**config.mk**
```make
export PLATFORM = asap7
export DESIGN_NAME = cve2_wb_buffer_flat
export DESIGN_NICKNAME = d
export VERILOG_FILES = /design/src/rtl/cve2_wb_buffer_if.sv /design/src/rtl/cve2_wb_buffer.sv /design/src/flat_wrapper.sv
export SDC_FILE = /design/constraint.sdc
export NUM_CORES = 1
export LEC_CHECK = 0
export BUFFER_PORTS_ARGS = -buffer_cell BUFx2_ASAP7_75t_R
export CORE_MARGIN = 1.5
export CORE_UTILIZATION = 35
export CORNER = BC
export CTS_CLUSTER_DIAMETER = 20
export DETAILED_ROUTE_END_ITERATION = 10
export GPL_TIMING_DRIVEN = 1
export SYNTH_ARGS = -nofsm -noshare
export SYNTH_HDL_FRONTEND = slang
export SYNTH_SLANG_ARGS = --single-unit
```
**constraint.sdc**
```tcl
# times in ps, capacitances in fF
create_clock -name clk_i -period 275 [get_ports clk_i]
set_input_delay 27.5 -clock clk_i [delete_from_list [all_inputs] [get_ports clk_i]]
set_output_delay 27.5 -clock clk_i [all_outputs]
set_load 0.5 [all_outputs]
```
**src/rtl/cve2_wb_buffer_if.sv**
```systemverilog
// Writeback buffer bus: ID-side offer, LSU response, register-file write,
// retirement, hazard lookup and occupancy signals.
interface cve2_wb_buffer_if #(
  parameter int unsigned Depth = 2,
  parameter int unsigned Width = 32
);
  localparam int unsigned CntW = $clog2(Depth + 1);

  logic             en_wb_i;
  logic             ready_wb_o;
  logic [1:0]       instr_type_wb_i;
  logic [Width-1:0] pc_id_i;
  logic             instr_is_compressed_id_i;
  logic             instr_perf_count_id_i;
  logic [4:0]       rf_waddr_id_i;
  logic [Width-1:0] rf_wdata_id_i;
  logic             rf_we_id_i;
  logic             lsu_resp_valid_i;
  logic             lsu_resp_err_i;
  logic [Width-1:0] rf_wdata_lsu_i;
  logic             rf_we_lsu_i;
  logic             flush_i;
  logic [4:0]       rf_raddr_a_i;
  logic [4:0]       rf_raddr_b_i;
  logic             hazard_a_o;
  logic             hazard_b_o;
  logic [4:0]       rf_waddr_wb_o;
  logic [Width-1:0] rf_wdata_wb_o;
  logic             rf_we_wb_o;
  logic [Width-1:0] pc_wb_o;
  logic             instr_done_wb_o;
  logic             perf_instr_ret_wb_o;
  logic             perf_instr_ret_compressed_wb_o;
  logic             outstanding_load_wb_o;
  logic             outstanding_store_wb_o;
  logic [CntW-1:0]  count_o;

  modport slave (
    input  en_wb_i, instr_type_wb_i, pc_id_i, instr_is_compressed_id_i,
           instr_perf_count_id_i, rf_waddr_id_i, rf_wdata_id_i, rf_we_id_i,
           lsu_resp_valid_i, lsu_resp_err_i, rf_wdata_lsu_i, rf_we_lsu_i,
           flush_i, rf_raddr_a_i, rf_raddr_b_i,
    output ready_wb_o, hazard_a_o, hazard_b_o, rf_waddr_wb_o, rf_wdata_wb_o,
           rf_we_wb_o, pc_wb_o, instr_done_wb_o, perf_instr_ret_wb_o,
           perf_instr_ret_compressed_wb_o, outstanding_load_wb_o,
           outstanding_store_wb_o, count_o
  );

  modport master (
    output en_wb_i, instr_type_wb_i, pc_id_i, instr_is_compressed_id_i,
           instr_perf_count_id_i, rf_waddr_id_i, rf_wdata_id_i, rf_we_id_i,
           lsu_resp_valid_i, lsu_resp_err_i, rf_wdata_lsu_i, rf_we_lsu_i,
           flush_i, rf_raddr_a_i, rf_raddr_b_i,
    input  ready_wb_o, hazard_a_o, hazard_b_o, rf_waddr_wb_o, rf_wdata_wb_o,
           rf_we_wb_o, pc_wb_o, instr_done_wb_o, perf_instr_ret_wb_o,
           perf_instr_ret_compressed_wb_o, outstanding_load_wb_o,
           outstanding_store_wb_o, count_o
  );
endinterface

```
**src/rtl/cve2_wb_buffer.sv**
```systemverilog
// In-order writeback buffer: a circular FIFO of in-flight instructions that
// retire from the head once they are non-LSU or their LSU response arrives.
module cve2_wb_buffer #(
  parameter int unsigned Depth = 2,
  parameter int unsigned Width = 32
) (
  input  logic               clk_i,
  input  logic               rst_i,
  cve2_wb_buffer_if.slave    wb
);

  localparam int unsigned PtrW = (Depth > 1) ? $clog2(Depth) : 1;
  localparam int unsigned CntW = $clog2(Depth + 1);

  typedef logic [PtrW-1:0] ptr_t;
  localparam ptr_t LastPtr = ptr_t'(Depth - 1);

  // Explicit wrap so non-power-of-two depths work.
  function automatic ptr_t ptr_inc(input ptr_t p);
    return (p == LastPtr) ? '0 : p + ptr_t'(1);
  endfunction

  logic             valid_q [Depth];
  logic [1:0]       type_q  [Depth];
  logic [Width-1:0] pc_q    [Depth];
  logic             cmp_q   [Depth];
  logic             cnt_q   [Depth];
  logic [4:0]       waddr_q [Depth];
  logic [Width-1:0] wdata_q [Depth];
  logic             we_q    [Depth];

  ptr_t            head_q, head_d, tail_q, tail_d;
  logic [CntW-1:0] count_q, count_d;

  logic head_valid, head_load, head_other, head_done;
  logic accept, ready;
  logic             we_out;
  logic [Width-1:0] wdata_sel;

  // Head decode, handshake and retirement outputs.
  always_comb begin
    head_valid = valid_q[head_q];
    head_load  = (type_q[head_q] == 2'd0);
    head_other = type_q[head_q][1];  // 2 and 3 are both "other"
    head_done  = head_valid & (head_other | wb.lsu_resp_valid_i);
    ready      = (count_q < CntW'(Depth)) | head_done;
    accept     = wb.en_wb_i & ready & ~wb.flush_i;

    we_out    = 1'b0;
    wdata_sel = '0;
    if (head_done) begin
      if (head_load) begin
        we_out    = wb.rf_we_lsu_i & ~wb.lsu_resp_err_i;
        wdata_sel = wb.rf_wdata_lsu_i;
      end else if (head_other) begin
        we_out    = we_q[head_q];
        wdata_sel = wdata_q[head_q];
      end
    end

    wb.ready_wb_o      = ready;
    wb.instr_done_wb_o = head_done;
    wb.rf_we_wb_o      = we_out;
    wb.rf_wdata_wb_o   = we_out ? wdata_sel : '0;
    wb.rf_waddr_wb_o   = head_valid ? waddr_q[head_q] : 5'd0;
    wb.pc_wb_o         = head_valid ? pc_q[head_q] : '0;
    wb.perf_instr_ret_wb_o = head_done & cnt_q[head_q] &
                             ~(wb.lsu_resp_valid_i & wb.lsu_resp_err_i);
    wb.perf_instr_ret_compressed_wb_o = wb.perf_instr_ret_wb_o & cmp_q[head_q];
    wb.count_o = count_q;
  end

  // Pending-write hazard lookup and outstanding LSU flags over all valid entries.
  always_comb begin
    wb.hazard_a_o             = 1'b0;
    wb.hazard_b_o             = 1'b0;
    wb.outstanding_load_wb_o  = 1'b0;
    wb.outstanding_store_wb_o = 1'b0;
    for (int i = 0; i < int'(Depth); i++) begin
      if (valid_q[i]) begin
        if ((we_q[i] | (type_q[i] == 2'd0)) && (waddr_q[i] == wb.rf_raddr_a_i)) begin
          wb.hazard_a_o = 1'b1;
        end
        if ((we_q[i] | (type_q[i] == 2'd0)) && (waddr_q[i] == wb.rf_raddr_b_i)) begin
          wb.hazard_b_o = 1'b1;
        end
        if (type_q[i] == 2'd0) wb.outstanding_load_wb_o  = 1'b1;
        if (type_q[i] == 2'd1) wb.outstanding_store_wb_o = 1'b1;
      end
    end
    if (wb.rf_raddr_a_i == 5'd0) wb.hazard_a_o = 1'b0;
    if (wb.rf_raddr_b_i == 5'd0) wb.hazard_b_o = 1'b0;
  end

  // Pointer and occupancy next state.
  always_comb begin
    head_d  = head_q;
    tail_d  = tail_q;
    count_d = count_q;
    if (wb.flush_i) begin
      head_d  = '0;
      tail_d  = '0;
      count_d = '0;
    end else begin
      if (head_done) head_d = ptr_inc(head_q);
      if (accept)    tail_d = ptr_inc(tail_q);
      count_d = count_q + CntW'(accept) - CntW'(head_done);
    end
  end

  // Entry storage; an accept into the slot just retired (full buffer) wins.
  always_ff @(posedge clk_i) begin
    if (rst_i) begin
      head_q  <= '0;
      tail_q  <= '0;
      count_q <= '0;
      for (int i = 0; i < int'(Depth); i++) begin
        valid_q[i] <= 1'b0;
        type_q[i]  <= 2'd0;
        pc_q[i]    <= '0;
        cmp_q[i]   <= 1'b0;
        cnt_q[i]   <= 1'b0;
        waddr_q[i] <= 5'd0;
        wdata_q[i] <= '0;
        we_q[i]    <= 1'b0;
      end
    end else begin
      head_q  <= head_d;
      tail_q  <= tail_d;
      count_q <= count_d;
      if (wb.flush_i) begin
        for (int i = 0; i < int'(Depth); i++) valid_q[i] <= 1'b0;
      end else begin
        if (head_done) valid_q[head_q] <= 1'b0;
        if (accept) begin
          valid_q[tail_q] <= 1'b1;
          type_q[tail_q]  <= wb.instr_type_wb_i;
          pc_q[tail_q]    <= wb.pc_id_i;
          cmp_q[tail_q]   <= wb.instr_is_compressed_id_i;
          cnt_q[tail_q]   <= wb.instr_perf_count_id_i;
          waddr_q[tail_q] <= wb.rf_waddr_id_i;
          wdata_q[tail_q] <= wb.rf_wdata_id_i;
          we_q[tail_q]    <= wb.rf_we_id_i;
        end
      end
    end
  end

endmodule
```
**src/flat_wrapper.sv**
```systemverilog
// flat-port wrapper written by rule: the top's interface ports become plain ports
module cve2_wb_buffer_flat 
#(
  parameter int unsigned Depth = 2,
  parameter int unsigned Width = 32
)
  (clk_i, rst_i, wb_en_wb_i, wb_instr_type_wb_i, wb_pc_id_i, wb_instr_is_compressed_id_i, wb_instr_perf_count_id_i, wb_rf_waddr_id_i, wb_rf_wdata_id_i, wb_rf_we_id_i, wb_lsu_resp_valid_i, wb_lsu_resp_err_i, wb_rf_wdata_lsu_i, wb_rf_we_lsu_i, wb_flush_i, wb_rf_raddr_a_i, wb_rf_raddr_b_i, wb_ready_wb_o, wb_hazard_a_o, wb_hazard_b_o, wb_rf_waddr_wb_o, wb_rf_wdata_wb_o, wb_rf_we_wb_o, wb_pc_wb_o, wb_instr_done_wb_o, wb_perf_instr_ret_wb_o, wb_perf_instr_ret_compressed_wb_o, wb_outstanding_load_wb_o, wb_outstanding_store_wb_o, wb_count_o);
  cve2_wb_buffer_if #(.Depth(Depth), .Width(Width)) wb_i ();
  input  logic clk_i;
  input  logic rst_i;
  input wire logic [$bits(wb_i.en_wb_i)-1:0] wb_en_wb_i;
  input wire logic [$bits(wb_i.instr_type_wb_i)-1:0] wb_instr_type_wb_i;
  input wire logic [$bits(wb_i.pc_id_i)-1:0] wb_pc_id_i;
  input wire logic [$bits(wb_i.instr_is_compressed_id_i)-1:0] wb_instr_is_compressed_id_i;
  input wire logic [$bits(wb_i.instr_perf_count_id_i)-1:0] wb_instr_perf_count_id_i;
  input wire logic [$bits(wb_i.rf_waddr_id_i)-1:0] wb_rf_waddr_id_i;
  input wire logic [$bits(wb_i.rf_wdata_id_i)-1:0] wb_rf_wdata_id_i;
  input wire logic [$bits(wb_i.rf_we_id_i)-1:0] wb_rf_we_id_i;
  input wire logic [$bits(wb_i.lsu_resp_valid_i)-1:0] wb_lsu_resp_valid_i;
  input wire logic [$bits(wb_i.lsu_resp_err_i)-1:0] wb_lsu_resp_err_i;
  input wire logic [$bits(wb_i.rf_wdata_lsu_i)-1:0] wb_rf_wdata_lsu_i;
  input wire logic [$bits(wb_i.rf_we_lsu_i)-1:0] wb_rf_we_lsu_i;
  input wire logic [$bits(wb_i.flush_i)-1:0] wb_flush_i;
  input wire logic [$bits(wb_i.rf_raddr_a_i)-1:0] wb_rf_raddr_a_i;
  input wire logic [$bits(wb_i.rf_raddr_b_i)-1:0] wb_rf_raddr_b_i;
  output wire logic [$bits(wb_i.ready_wb_o)-1:0] wb_ready_wb_o;
  output wire logic [$bits(wb_i.hazard_a_o)-1:0] wb_hazard_a_o;
  output wire logic [$bits(wb_i.hazard_b_o)-1:0] wb_hazard_b_o;
  output wire logic [$bits(wb_i.rf_waddr_wb_o)-1:0] wb_rf_waddr_wb_o;
  output wire logic [$bits(wb_i.rf_wdata_wb_o)-1:0] wb_rf_wdata_wb_o;
  output wire logic [$bits(wb_i.rf_we_wb_o)-1:0] wb_rf_we_wb_o;
  output wire logic [$bits(wb_i.pc_wb_o)-1:0] wb_pc_wb_o;
  output wire logic [$bits(wb_i.instr_done_wb_o)-1:0] wb_instr_done_wb_o;
  output wire logic [$bits(wb_i.perf_instr_ret_wb_o)-1:0] wb_perf_instr_ret_wb_o;
  output wire logic [$bits(wb_i.perf_instr_ret_compressed_wb_o)-1:0] wb_perf_instr_ret_compressed_wb_o;
  output wire logic [$bits(wb_i.outstanding_load_wb_o)-1:0] wb_outstanding_load_wb_o;
  output wire logic [$bits(wb_i.outstanding_store_wb_o)-1:0] wb_outstanding_store_wb_o;
  output wire logic [$bits(wb_i.count_o)-1:0] wb_count_o;
  assign wb_i.en_wb_i = wb_en_wb_i;
  assign wb_i.instr_type_wb_i = wb_instr_type_wb_i;
  assign wb_i.pc_id_i = wb_pc_id_i;
  assign wb_i.instr_is_compressed_id_i = wb_instr_is_compressed_id_i;
  assign wb_i.instr_perf_count_id_i = wb_instr_perf_count_id_i;
  assign wb_i.rf_waddr_id_i = wb_rf_waddr_id_i;
  assign wb_i.rf_wdata_id_i = wb_rf_wdata_id_i;
  assign wb_i.rf_we_id_i = wb_rf_we_id_i;
  assign wb_i.lsu_resp_valid_i = wb_lsu_resp_valid_i;
  assign wb_i.lsu_resp_err_i = wb_lsu_resp_err_i;
  assign wb_i.rf_wdata_lsu_i = wb_rf_wdata_lsu_i;
  assign wb_i.rf_we_lsu_i = wb_rf_we_lsu_i;
  assign wb_i.flush_i = wb_flush_i;
  assign wb_i.rf_raddr_a_i = wb_rf_raddr_a_i;
  assign wb_i.rf_raddr_b_i = wb_rf_raddr_b_i;
  assign wb_ready_wb_o = wb_i.ready_wb_o;
  assign wb_hazard_a_o = wb_i.hazard_a_o;
  assign wb_hazard_b_o = wb_i.hazard_b_o;
  assign wb_rf_waddr_wb_o = wb_i.rf_waddr_wb_o;
  assign wb_rf_wdata_wb_o = wb_i.rf_wdata_wb_o;
  assign wb_rf_we_wb_o = wb_i.rf_we_wb_o;
  assign wb_pc_wb_o = wb_i.pc_wb_o;
  assign wb_instr_done_wb_o = wb_i.instr_done_wb_o;
  assign wb_perf_instr_ret_wb_o = wb_i.perf_instr_ret_wb_o;
  assign wb_perf_instr_ret_compressed_wb_o = wb_i.perf_instr_ret_compressed_wb_o;
  assign wb_outstanding_load_wb_o = wb_i.outstanding_load_wb_o;
  assign wb_outstanding_store_wb_o = wb_i.outstanding_store_wb_o;
  assign wb_count_o = wb_i.count_o;
  cve2_wb_buffer #(.Depth(Depth), .Width(Width)) u_core (.clk_i(clk_i), .rst_i(rst_i), .wb(wb_i));
endmodule
```
* Yosys cells after proc, flatten, opt, wreduce, memory -nomap -nowiden
Memories as Yosys holds them, arrays and structs flattened. A register that Yosys moved wholly into a read port is not among the register bits.
Cells that the tools add are included.
Widths: inputs -> output; s select.
** Storage, ports and cells
- Word-level logic and storage cells :: 145
- Input bits :: 123
- Memory bits (writable) :: 150
- Output and inout bits :: 80
- Memories kept :: 8
- Register bits after elaboration :: 4
** Memory list
- u_core.pc_q :: depth 2, width 32, read ports 1, clocked after memory_dff 1, write ports 2, line cve2_wb_buffer.sv:25 : logic [Width-1:0] pc_q [Depth];
- u_core.wdata_q :: depth 2, width 32, read ports 1, clocked after memory_dff 1, write ports 2, line cve2_wb_buffer.sv:29 : logic [Width-1:0] wdata_q [Depth];
- u_core.waddr_q :: depth 2, width 5, read ports 3, clocked after memory_dff 1, write ports 2, line cve2_wb_buffer.sv:28 : logic [4:0] waddr_q [Depth];
- u_core.type_q :: depth 2, width 2, read ports 3, clocked after memory_dff 1, write ports 2, line cve2_wb_buffer.sv:24 : logic [1:0] type_q [Depth];
- u_core.cmp_q :: depth 2, width 1, read ports 1, clocked after memory_dff 1, write ports 2, line cve2_wb_buffer.sv:26 : logic cmp_q [Depth];
- u_core.cnt_q :: depth 2, width 1, read ports 1, clocked after memory_dff 1, write ports 2, line cve2_wb_buffer.sv:27 : logic cnt_q [Depth];
- 2 more memories
** Operators by class
- $lt $le $gt $ge :: 1
- Bitwise operators :: 17
- Reductions and logical operators :: 19
- $add $sub $neg :: 4
- Muxes and demuxes :: 87
- Equal/unequal tests :: 6
** Operators by type and width (count)
- $mux 32 :: 7
- $mux 1 :: 77
- $reduce_or 32->1 :: 2
- $eq 5x5->1 :: 4
- $logic_not 5->1 :: 2
- $mux 5 :: 2
- $and 1x1->1 :: 8
- $logic_not 2->1 :: 3
- $or 1x1->1 :: 6
- $reduce_or 1->1 :: 5
- $reduce_or 5->1 :: 1
- $eq 2x1->1 const B :: 2
- $logic_and 1x1->1 :: 4
- $reduce_or 2->1 :: 2
- $not 1->1 :: 3
- $add 1x1->1 const B :: 2
- $add 2x1->2 :: 1
- $lt 2x2->1 const B :: 1
- $mux 2 :: 1
- $sub 2x1->2 :: 1

* Longest topological paths before layout
Gate-level depths: netlist (run 1).
- Depth in word-level cells :: 11
- Gate-level depth with buffers :: 9
- Depth with buffers taken out :: 6

* Least setup slack after synthesis (run 1)
No wires, ideal clock.
- Path type :: flip-flop to flip-flop
- From :: memory u_core.type_q[0][1]
- To :: memory u_core.cmp_q[0]
- Buffers on the path :: 4
- Arrival :: 200.7 ps
- Cell stages (with the launch flop) :: 10
- Clock period less this slack :: 215.7 ps
- Library setup time :: 15.1 ps
- Setup slack :: 59.3 ps
- Path through :: DFFHQNx1 -> INVx1 -> OA211x2 -> BUFx3 -> OR3x1 -> BUFx6f -> AND4x2 -> BUFx6f -> BUFx6f -> AO22x2
** RTL lines (line)
- start: declaration :: cve2_wb_buffer.sv:24
- end: declaration :: cve2_wb_buffer.sv:26

==> results of run 1 <==
-- cell type report --
type | instances | area share (%)
multi-input cells | 508 | 38.0
repair buffers | 491 | 24.4
well taps | 132 | 2.49
flip-flops and latches | 155 | 29.2
clock buffers | 24 | 3.01
inverters | 88 | 2.54
clock inverters | 7 | 0.405
-- per-stage QoR --
stage                     setup WS [ps]  setup TNS (ps)  hold slack (ps)  power (mW)  std cells
after detailed placement           42.7               0             43.1        1.17       1109
after floorplan                    59.3               0             31.1        1.10        828
after global placement             47.9               0             43.0        1.17       1109
after CTS                         -9.78            -393            -7.69        2.06       1375
final                             -4.58           -82.4             3.08        2.06       1405
after global routing              -11.8            -391           0.0313        2.11       1405
-- state kept, by name, summed over array words and instances (netlist names), 2 cells and up, named ones only --
signal	count
u_core.pc_q	64
u_core.wdata_q	64
u_core.waddr_q	10
u_core.type_q	4
u_core.cmp_q	2
u_core.cnt_q	2
u_core.valid_q	2
u_core.wb.count_o	2
u_core.we_q	2
-- critical path, stage by stage, from the launching register on --
cell,delay (ps)
DFFHQNx1,45
BUFx6f,19
AND3x1,18
AO21x2,17
AO32x2,32
BUFx10,21
AND3x1,19
BUFx2,14
-- layer usage --
layer	track usage, %	part of all wire (%)
M2	18.3	40
M3	15.2	45
M4	3.56	11
M5	2.35	3.6
M6	0	0
M7	0	0
-- cells in the mapped netlist, drive strengths merged --
cell type	n
OA33	1
NAND2	105
NOR2	3
OA21	10
AO32	34
AO22	74
OR5	2
OAI22	1
INV	88
AOI22	1
AND4	5
NOR3	76
BUF	78
AOI21	3
OA211	43
DFFHQN	155
OA31	1
XNOR2	1
OR2	2
AO21	77
XOR2	20
AND2	5
AND3	40
OR3	3
-- repair_timing --
item | in CTS | in global routing
endpoints found under the setup margin | 72 | 71
hold buffers | 230 | 22
hold endpoints to repair | 151 | 28
gates resized for setup | 21 | 27
cloned | 0 | 4
setup buffers | 5 | 4
pin swaps | 4 | 31
-- worst min path at each step --
stage / cells after the start / startpoint / end
finish: 4 / wb_rf_wdata_id_i[7] / u_core.wdata_q[1][7]$_SDFFCE_PN0P_
global route: 4 / wb_rf_wdata_id_i[12] / u_core.wdata_q[1][12]$_SDFFCE_PN0P_
CTS: 3 / wb_en_wb_i / u_core.tail_q$_SDFFE_PP0P_
detailed placement: 2 / u_core.cmp_q[0]$_SDFFCE_PN0P_ / u_core.cmp_q[0]$_SDFFCE_PN0P_
global placement: 2 / u_core.pc_q[0][0]$_SDFFCE_PN0P_ / u_core.pc_q[0][0]$_SDFFCE_PN0P_
floorplan: 1 / wb_instr_type_wb_i[0] / u_core.type_q[1][0]$_SDFFCE_PN0P_
-- logic make-up after synthesis --
family	count (synthesis)
AO/OA/AOI/OAI	245
XOR/XNOR	21
buffers and inverters	166
flip-flops	155
AND/OR/NAND/NOR	241
-- power by group through the flow --
| stage | sequential, mW | combinational (mW) | clock, mW |
|---|---|---|---|
| after detailed placement | 0.937 | 0.235 | 0 |
| after global routing | 0.910 | 0.332 | 0.870 |
| after global placement | 0.936 | 0.234 | 0 |
| after CTS | 0.910 | 0.302 | 0.847 |
| after floorplan | 0.935 | 0.169 | 0 |
| final | 0.909 | 0.318 | 0.835 |
==> metrics.cfg, run 1 <==
[worst_setup_path]
arrival_ps=252
worstPathRequired_ps=248
reg2reg_depth=9
r2r_setup_slack_ps=15
worst-setup-path-type=reg -> out
startpoint_type=flip-flop
r2r_end=u_core.pc_q[0][17]$_SDFFCE_PN0P_
crit_end=wb_rf_wdata_wb_o[6]
worst_setup_path_end_kind=output port
path_max_fanout=9

[logic_synthesis]
synth_top_area_share_pct=39.5
synthSimpleGateAreaFrac_pct=23.4
synth_fa_ha_area_share_pct=0
synth-seq-area-share_pct=39.5
synth_top_cell_by_area=DFFHQNx1
synth_comb_area_leader=compound AO/OA/AOI/OAI gates
synth_cells=828
synth_warnings=1
synth_seq_cells=155
synth_compound_area_share_pct=24.7
synth.top_cells.by_area=DFFHQNx1, NOR3x1, NAND2x1, AO22x2, AO21x1
synth_xor_area_share_pct=2.95
synth_fp_nets=951
synth_cell_types=29
syn_area_um2=114
avgSynthCellArea_um2=0.138

[clocking]
worstSkewPairLatency_ps=63
htreeDepth=4
cts_tree=done
clkTransAtPathRegs_ps=12
root_buffer=BUFx4
clock_sink_count=155
cts_made_buffers=17
clock_path_buffers=2

[final_layout]
final_common_cell=BUFx2
final_net_count=1384
fin_area_um2=155
n_antenna_cell=0
drive_gt1_share_pct=52.3
syn2layout_area_growth_pct=35.3
post-route-util_pct=48.1
seqCellArea_um2=45.2
layout_common_cells=BUFx2, DFFHQNx1, NAND2x1, INVx1
multiInputGateArea_um2=58.7
filler_cell_count=1680

[placement]
place_area_um2=129
hpwl_um=1970
numPortBuffers=202
gp_congestion=0.557

[timing]
timing.final.ws_setup_ps=-4.58
skew_ps=3.42
worst_pin_slew_ps=175
maxSlewHeadroom_pct=45.4
drv_slew=0
setup_violations=27
max_freq_ghz=3.58
grt_setup_unrepaired=yes
post-route-period-util_pct=102
hold_viol=0
period_needed_ps=280

[pwr]
switching_share_pct=24.9
internal_power_mw=1.55
clock_power_share_pct=40.5
power_per_cell_area_mw_per_mm2=13300
power_leakage_nw=101
vdd_ir_drop_max_v=0.00436
seqPwrFrac_pct=44.1
p_comb_share_pct=15.4
p_switching_uw=513

[min_path]
hp-class=in -> reg

[die]
core.rowCount=66
dieArea_um2=444
die_w_um=21.1
initial_core_util_pct=35.6
die_y_um=21.1
coreArea_um2=321
io_pins=203

[grt]
gr-total-overflow=0
grt_pass1_vias=8965
grt_start_max_net_pins=84
grt.total_usage_pct=8.04
grt_pass1_wl_um=4530

[drt]
avgViaCountPerCell=6.77
routed-wl-m4_um=339
vias=9518
drc=0
drt_iter0_drc=110
wl_per_cell_um=2.18
wl_um=3060
wl_m3_um=1390
first_pass_iters=4
drt.antenna.violating_nets=0
drt-m2-wl_um=1230

[flow_run]
drv_cap=0

[status]
failed_checks=setup timing
status=complete, but fails checks

(Power assumes the default switching activity.)
==> run 2, diff against run 1 <==
--- a/config.mk
+++ b/config.mk
@@ -5,9 +5,10 @@
 export SDC_FILE = /design/constraint.sdc
 export NUM_CORES = 1
 export LEC_CHECK = 0
+export ABC_AREA = 1
 export BUFFER_PORTS_ARGS = -buffer_cell BUFx2_ASAP7_75t_R
 export CORE_MARGIN = 1.5
-export CORE_UTILIZATION = 35
+export CORE_UTILIZATION = 40
 export CORNER = BC
 export CTS_CLUSTER_DIAMETER = 20
 export DETAILED_ROUTE_END_ITERATION = 10
==> constraint.sdc (replaced) <==
# times in ps, capacitances in fF
create_clock -name clk_i -period 275 [get_ports clk_i]
set_input_delay 55 -clock clk_i [delete_from_list [all_inputs] [get_ports clk_i]]
set_output_delay 55 -clock clk_i [all_outputs]
set_load 0.5 [all_outputs]
==> run 2 against run 1 <==
The run still ends with setup timing unresolved. Count of clock-buffer cells in the layout unchanged. Combinational power grew 18%. First-iteration DRC count rose by 22%. Highest routed layer unchanged.
==> metrics.cfg, run 2 <==
[placement]
hpwl_um=2230  ; +13%
numPortBuffers=202  ; unchanged
gp_congestion=0.542  ; -2.6%

[final_layout]
layout_common_cells=BUFx2, NAND2x1, DFFHQNx1, NAND3x1, INVx1
syn2layout_area_growth_pct=20.4
n_antenna_cell=0  ; unchanged
drive_gt1_share_pct=35.4  ; -17 points
final_net_count=1397  ; +0.94%
final_common_cell=BUFx2
reg.largest.list=u_core.pc_q (64), u_core.wdata_q (64), u_core.waddr_q (10)

[timing]
maxSlewHeadroom_pct=36.5  ; -8.9 points
setup_violations=72  ; +170%
drv_slew=0  ; unchanged
grt_setup_unrepaired=yes
max_freq_ghz=3.20  ; -11%
worst_pin_slew_ps=203  ; +28.4 ps
hold_viol=0  ; unchanged
skew_ps=4.24  ; +0.818 ps
timing.final.ws_setup_ps=-37.4  ; -32.9 ps
post-route-period-util_pct=114  ; +12 points
tns_ps=-1703  ; -1621 ps
period_needed_ps=312  ; +32.9 ps

[worst_setup_path]
critPathTopFamily=flip-flops
worstPathRequired_ps=220  ; -27 ps
crit_chain=BUFx3 > BUFx12f > NAND2x1 > OA21x2 > OA22x2 > NOR2x1 > BUFx2
arrival_ps=257  ; +5 ps
worst_setup_path_end_kind=output port
startpoint_type=flip-flop
worst-setup-path-type=reg -> out
r2r_end=u_core.waddr_q[1][4]$_SDFFCE_PN0P_
crit_slowest_cell=DFFHQNx3
path_max_fanout=58  ; +49
r2r_setup_slack_ps=15  ; about the same
reg2reg_depth=11  ; +2
path_buf_inv=3  ; unchanged
cpPeakStageDelay_ps=58  ; +13 ps

[pwr]
total_power_mw=2.14  ; +4.0%
power_per_cell_area_mw_per_mm2=13000  ; -2.8%
power_leakage_nw=114  ; +13%
vdd_ir_drop_max_v=0.00592  ; +36%

[logic_synthesis]
synth_seq_cells=155  ; unchanged
synth_most_common_cell=NAND2x1
synth_common_cells=NAND2x1, DFFHQNx1, NAND3x1
synthArstFlopShare_pct=0  ; unchanged
synth_warnings=1  ; unchanged
synth-seq-area-share_pct=32.9  ; -6.7 points
synth_top_area_share_pct=32.9  ; -6.7 points
synth.top_cells.by_area=DFFHQNx1, NAND3x1, NAND2x1, OAI21x1, NOR2x1
synth_top_cell_by_area=DFFHQNx1
synth_cell_types=29  ; unchanged
synth_cells=1066  ; +29%
avgSynthCellArea_um2=0.129  ; -6.6%
ys_dominant_reg_cell=DFFHQNx1
synth_fp_nets=1189  ; +25%
syn_area_um2=137  ; +20%

[drt]
vias=9399  ; -1.3%
wl_um=3110  ; +1.4%
drc=0  ; unchanged
avgViaCountPerCell=6.61  ; -2.4%
wl_per_cell_um=2.19  ; +0.26%
first_pass_iters=6  ; +2
drt_iter0_drc=134  ; +22%
drt.antenna.violating_nets=0  ; unchanged

[status]
failed_checks=setup timing
status=complete, but fails checks

[min_path]
hp-class=in -> reg
holdPathStages=2  ; -2
min_to=u_core.valid_q[0]$_DFF_P_
holdCritStartpoint=rst_i

[clocking]
clock_path_buffers=2  ; unchanged
worstSkewPairLatency_ps=63  ; about the same
clock_sink_count=155  ; unchanged
htreeDepth=4  ; unchanged
clkTransAtPathRegs_ps=14  ; about the same
cts_made_buffers=17  ; unchanged
root_buffer=BUFx4
cts_tree=done

[grt]
grt_pass1_wl_um=4750  ; +4.7%
gr-total-overflow=0  ; unchanged
grt_start_max_net_pins=83  ; -1.2%
grt.total_usage_pct=8.04  ; about the same
grt_pass1_vias=8950  ; -0.17%

[die]
initial_core_util_pct=40.4  ; +4.9 points
dieArea_um2=464  ; +4.5%
coreArea_um2=340  ; +5.8%
die_w_um=21.5  ; +2.2%
die_y_um=21.5  ; +2.2%
io_pins=203  ; unchanged
core.rowCount=68  ; +3.0%

[flow_run]
drv_cap=0  ; unchanged

## run 2: worst register-to-register path, stage delays in order, from the launching register on
cell and delay [ps]:
DFFHQNx3 58, INVx2 15, NAND2x1 12, NAND2x2 16, INVx3 13, BUFx3 16
AOI21x1 19, NOR2x2 22, NAND2x2 17, NAND2x2 18, BUFx6f 24, OAI21x1 18
## run 2: metal layers
metal / up-vias / global-route usage [%] / wire length (µm)
M4: 122 / 3.11 / 281
M3: 411 / 15.6 / 1430
M1: 3831 / - / -
M7: - / 0 / 0
M5: 0 / 2.30 / 126
M6: 0 / 0 / 0
M2: 5035 / 18.2 / 1270
## run 2: power by group
| part | switching, mW | internal (mW) |
|---|---|---|
| Clock | 0.351 | 0.517 |
| Combinational | 0.216 | 0.160 |
| Sequential | 0.0129 | 0.888 |
| Total | 0.580 | 1.56 |
## run 2: cells by family (layout without fill, tap and decap cells)
kind of cell | after synthesis | after routing | share of synthesized area, %
compound gates | 207 | 207 | 17.0
xor+xnor | 18 | 18 | 2.10
buf+inv | 203 | 421 | 9.14
flops | 155 | 155 | 32.9
simple gates | 483 | 484 | 38.9
## run 2: what timing repair did
item | in CTS | in global routing
setup endpoints to repair | 73 | 139
setup buffers | 13 | 6
hold endpoints to repair | 0 | 0
gates resized for setup | 49 | 29
pin swaps | 10 | 10
gates cloned | 7 | 4
hold buffers | 0 | 0
## run 2: layout make-up
type / count / area (µm²)
Inverter: 125 / 5.54
Fill cell: 1822 / 174
Clock inverter: 6 / 0.569
Timing Repair Buffer: 266 / 24.0
Clock buffer: 24 / 4.93
Tap cell: 136 / 3.97
Sequential cell: 155 / 45.3
Multi-Input combinational cell: 709 / 81.4
## run 2: worst max-delay path by stage
stage,from,endpoint,depth (start not counted)
after floorplan,flip-flop,wb_rf_wdata_wb_o[0],7
after global placement,flip-flop,u_core.wdata_q[1][18]$_SDFFCE_PN0P_,10
after detailed placement,flip-flop,u_core.wdata_q[1][17]$_SDFFCE_PN0P_,10
after CTS,flip-flop,wb_rf_wdata_wb_o[2],9
after global routing,flip-flop,wb_rf_wdata_wb_o[11],9
final,flip-flop,wb_rf_wdata_wb_o[2],7
## run 2: per-stage QoR
step                setup slack (ps)  instance area, µm²  std cells  hold WS, ps  util [%]
global route                   -41.2                 166       1421         2.68      48.7
CTS                            -29.1                 164       1412         3.25      48.2
finish                         -37.4                 166       1421         6.02      48.7
detailed placement              6.31                 154       1362         34.7      45.3
floorplan                       40.0                 137       1066         33.5         -
global placement                7.91                 154       1362         34.5      45.3
==> run 3, diff against run 2 <==
==> constraint.sdc (replaced) <==
# times in ps, capacitances in fF
create_clock -name clk_i -period 320 [get_ports clk_i]
set_input_delay 64 -clock clk_i [delete_from_list [all_inputs] [get_ports clk_i]]
set_output_delay 64 -clock clk_i [all_outputs]
set_load 0.5 [all_outputs]
==> run 3 against run 2 <==
The flow still finishes with violations (setup timing). Clock skew shrank 1.0 ps. Global-route usage shrank 0.12 points. Critical path depth is the same. Critical path type unchanged. Critical endpoint is now wb_rf_wdata_wb_o[5]. Largest cell class unchanged. Largest power group is now clock.
==> metrics.cfg, run 3 (same netlist as run 2, synthesis figures left out) <==
[status]
failed_checks=setup timing
status=complete, but fails checks

[timing]
worst_hold_slack_ps=13.7  ; +7.71 ps
max_freq_ghz=3.08
skew_ps=3.19  ; -1.05 ps
worst_pin_slew_ps=167  ; -35.8 ps
tns_ps=-14.6  ; +1688 ps
grt_setup_unrepaired=yes
hold_viol=0  ; unchanged
timing.final.ws_setup_ps=-4.25  ; +33.2 ps
drv_slew=0  ; unchanged
post-route-period-util_pct=101
period_needed_ps=324
setup_violations=5  ; -93%
maxSlewHeadroom_pct=47.7  ; +11 points

[pwr]
switching_share_pct=26.3  ; -0.71 points
internal_power_mw=1.40  ; -10%
seqPwrFrac_pct=40.7  ; -1.3 points
p_comb_share_pct=16.9  ; -0.6 points
power_per_cell_area_mw_per_mm2=11500  ; -11%
vdd_ir_drop_max_v=0.00441  ; -25%
clock_power_share_pct=42.5  ; +2.0 points
p_switching_uw=502  ; -13%
power_leakage_nw=115  ; +0.50%

[drt]
routed-wl-m4_um=257  ; -8.5%
wl_um=3130  ; +0.61%
wl_per_cell_um=2.22  ; +1.5%
drt-m2-wl_um=1320  ; +4.3%
avgViaCountPerCell=6.71  ; +1.4%
drt.antenna.violating_nets=0  ; unchanged
drc=0  ; unchanged
drt_iter0_drc=174  ; +30%
vias=9451  ; +0.55%
first_pass_iters=4  ; -2
wl_m3_um=1400  ; -2.0%

[final_layout]
final_common_cell=NAND2x1
n_antenna_cell=0  ; unchanged
post-route-util_pct=48.8  ; +0.090 points
multiInputGateArea_um2=82.3  ; +1.1%
seqCellArea_um2=45.3  ; unchanged
syn2layout_area_growth_pct=20.7
final_net_count=1384  ; -0.93%
reg.largest.list=u_core.pc_q (64), u_core.wdata_q (64), u_core.waddr_q (10)
filler_cell_count=1767  ; -3.0%
layout_common_cells=NAND2x1, BUFx2, DFFHQNx1, NAND3x1, INVx1
drive_gt1_share_pct=36.2  ; +0.81 points

[grt]
grt.total_usage_pct=7.92  ; -0.12 points
grt_pass1_wl_um=4670  ; -1.6%
use_m3_pct=14.7  ; -0.96 points
grt_pass1_vias=8938  ; -0.13%
grt_start_max_net_pins=53  ; -36%
m4_usage_pct=2.97  ; -0.14 points
grtUsagem2_pct=18.7  ; +0.42 points
gr-total-overflow=0  ; unchanged
grt-busiest-layer=M2

[clocking]
worstSkewPairLatency_ps=62  ; about the same
clkTransAtPathRegs_ps=12  ; -2 ps
clock_sink_count=155  ; unchanged
cts_made_buffers=17  ; unchanged
clock_path_buffers=2  ; unchanged
htreeDepth=4  ; unchanged
cts_tree=done
root_buffer=BUFx4

[placement]
numPortBuffers=202  ; unchanged
hpwl_um=2190  ; -1.8%
gp_congestion=0.541  ; -0.15%

[min_path]
hp-class=in -> reg
holdPathStages=2  ; unchanged

[worst_setup_path]
reg2reg_depth=11  ; unchanged
arrival_ps=260  ; +3 ps
worstPathRequired_ps=256  ; +36 ps
worst-setup-path-type=reg -> out
worst_setup_path_end_kind=output port
path_max_fanout=53  ; -8.6%
startpoint_type=flip-flop

[die]
dieArea_um2=464  ; unchanged
coreArea_um2=340  ; unchanged
die_y_um=21.5  ; unchanged
core.rowCount=68  ; unchanged
io_pins=203  ; unchanged
die_w_um=21.5  ; unchanged
initial_core_util_pct=40.4  ; unchanged

[flow_run]
drv_cap=0  ; unchanged

run 3: cell count changes in the layout (fill, tap and decap cells not counted), sizes merged:
cell / delta
BUF: -10
INV: -1
NAND2: -1
run 3: power groups by stage:
stage / combinational, mW / sequential (mW) / clock (mW)
2_1_floorplan: 0.225 / 0.797 / 0
3_3_place_gp: 0.296 / 0.798 / 0
3_5_place_dp: 0.297 / 0.798 / 0
4_1_cts: 0.302 / 0.775 / 0.817
5_1_grt: 0.336 / 0.775 / 0.839
6_report: 0.321 / 0.775 / 0.810
run 3: what timing repair did:
item                                    in CTS  in global routing
setup buffers                                7                  9
resized for setup                           13                108
pin swaps                                    2                 12
gates cloned                                 2                  7
endpoints found under the hold margin        0                  0
endpoints found under the setup margin      72                 70
hold buffers                                 0                  0
run 3: worst max-delay path: stages (launching register included):
cell and delay [ps]:
DFFHQNx3 53, BUFx6f 20, BUFx16f 20, NAND2x2 21, OA21x2 18, OA22x2 20, NOR2x2 7, BUFx3 14
run 3: area by class of cell:
| class | instances | area share (%) |
|---|---|---|
| clock inverter | 5 | 0.264 |
| timing repair buffer | 254 | 13.7 |
| clock buffer | 26 | 3.40 |
| multi-input combinational | 708 | 49.6 |
| tap | 136 | 2.39 |
| inverter | 125 | 3.37 |
| sequential | 155 | 27.3 |
run 3: path summary, 6_finish.rpt:
path / start / slack (ps) / endpoint
max: flip-flop / -4 / wb_rf_wdata_wb_o[5]
min: rst_i / 14 / u_core.valid_q[0]$_DFF_P_
max reg2reg: flip-flop / 38 / u_core.wdata_q[1][19]$_SDFFCE_PN0P_
min reg2reg: u_core.wdata_q[1][2]$_SDFFCE_PN0P_ / 35 / u_core.wdata_q[1][2]$_SDFFCE_PN0P_
run 3: through the flow:
stage	area (µm²)	power (mW)	worst slack, ps	std cells
finish	166	1.91	-4.25	1409
global route	166	1.95	-15.8	1409
CTS	160	1.89	-3.76	1393
detailed placement	153	1.09	41.2	1353
global placement	153	1.09	42.7	1353
floorplan	137	1.02	76.0	1066
run 3: routing by layer:
| layer | up-vias | share of wire, % |
|---|---|---|
| M1 | 3805 | - |
| M2 | 5098 | 42 |
| M3 | 431 | 45 |
| M4 | 117 | 8.2 |
| M5 | 0 | 4.5 |
| M6 | 0 | 0 |
| M7 | - | 0 |
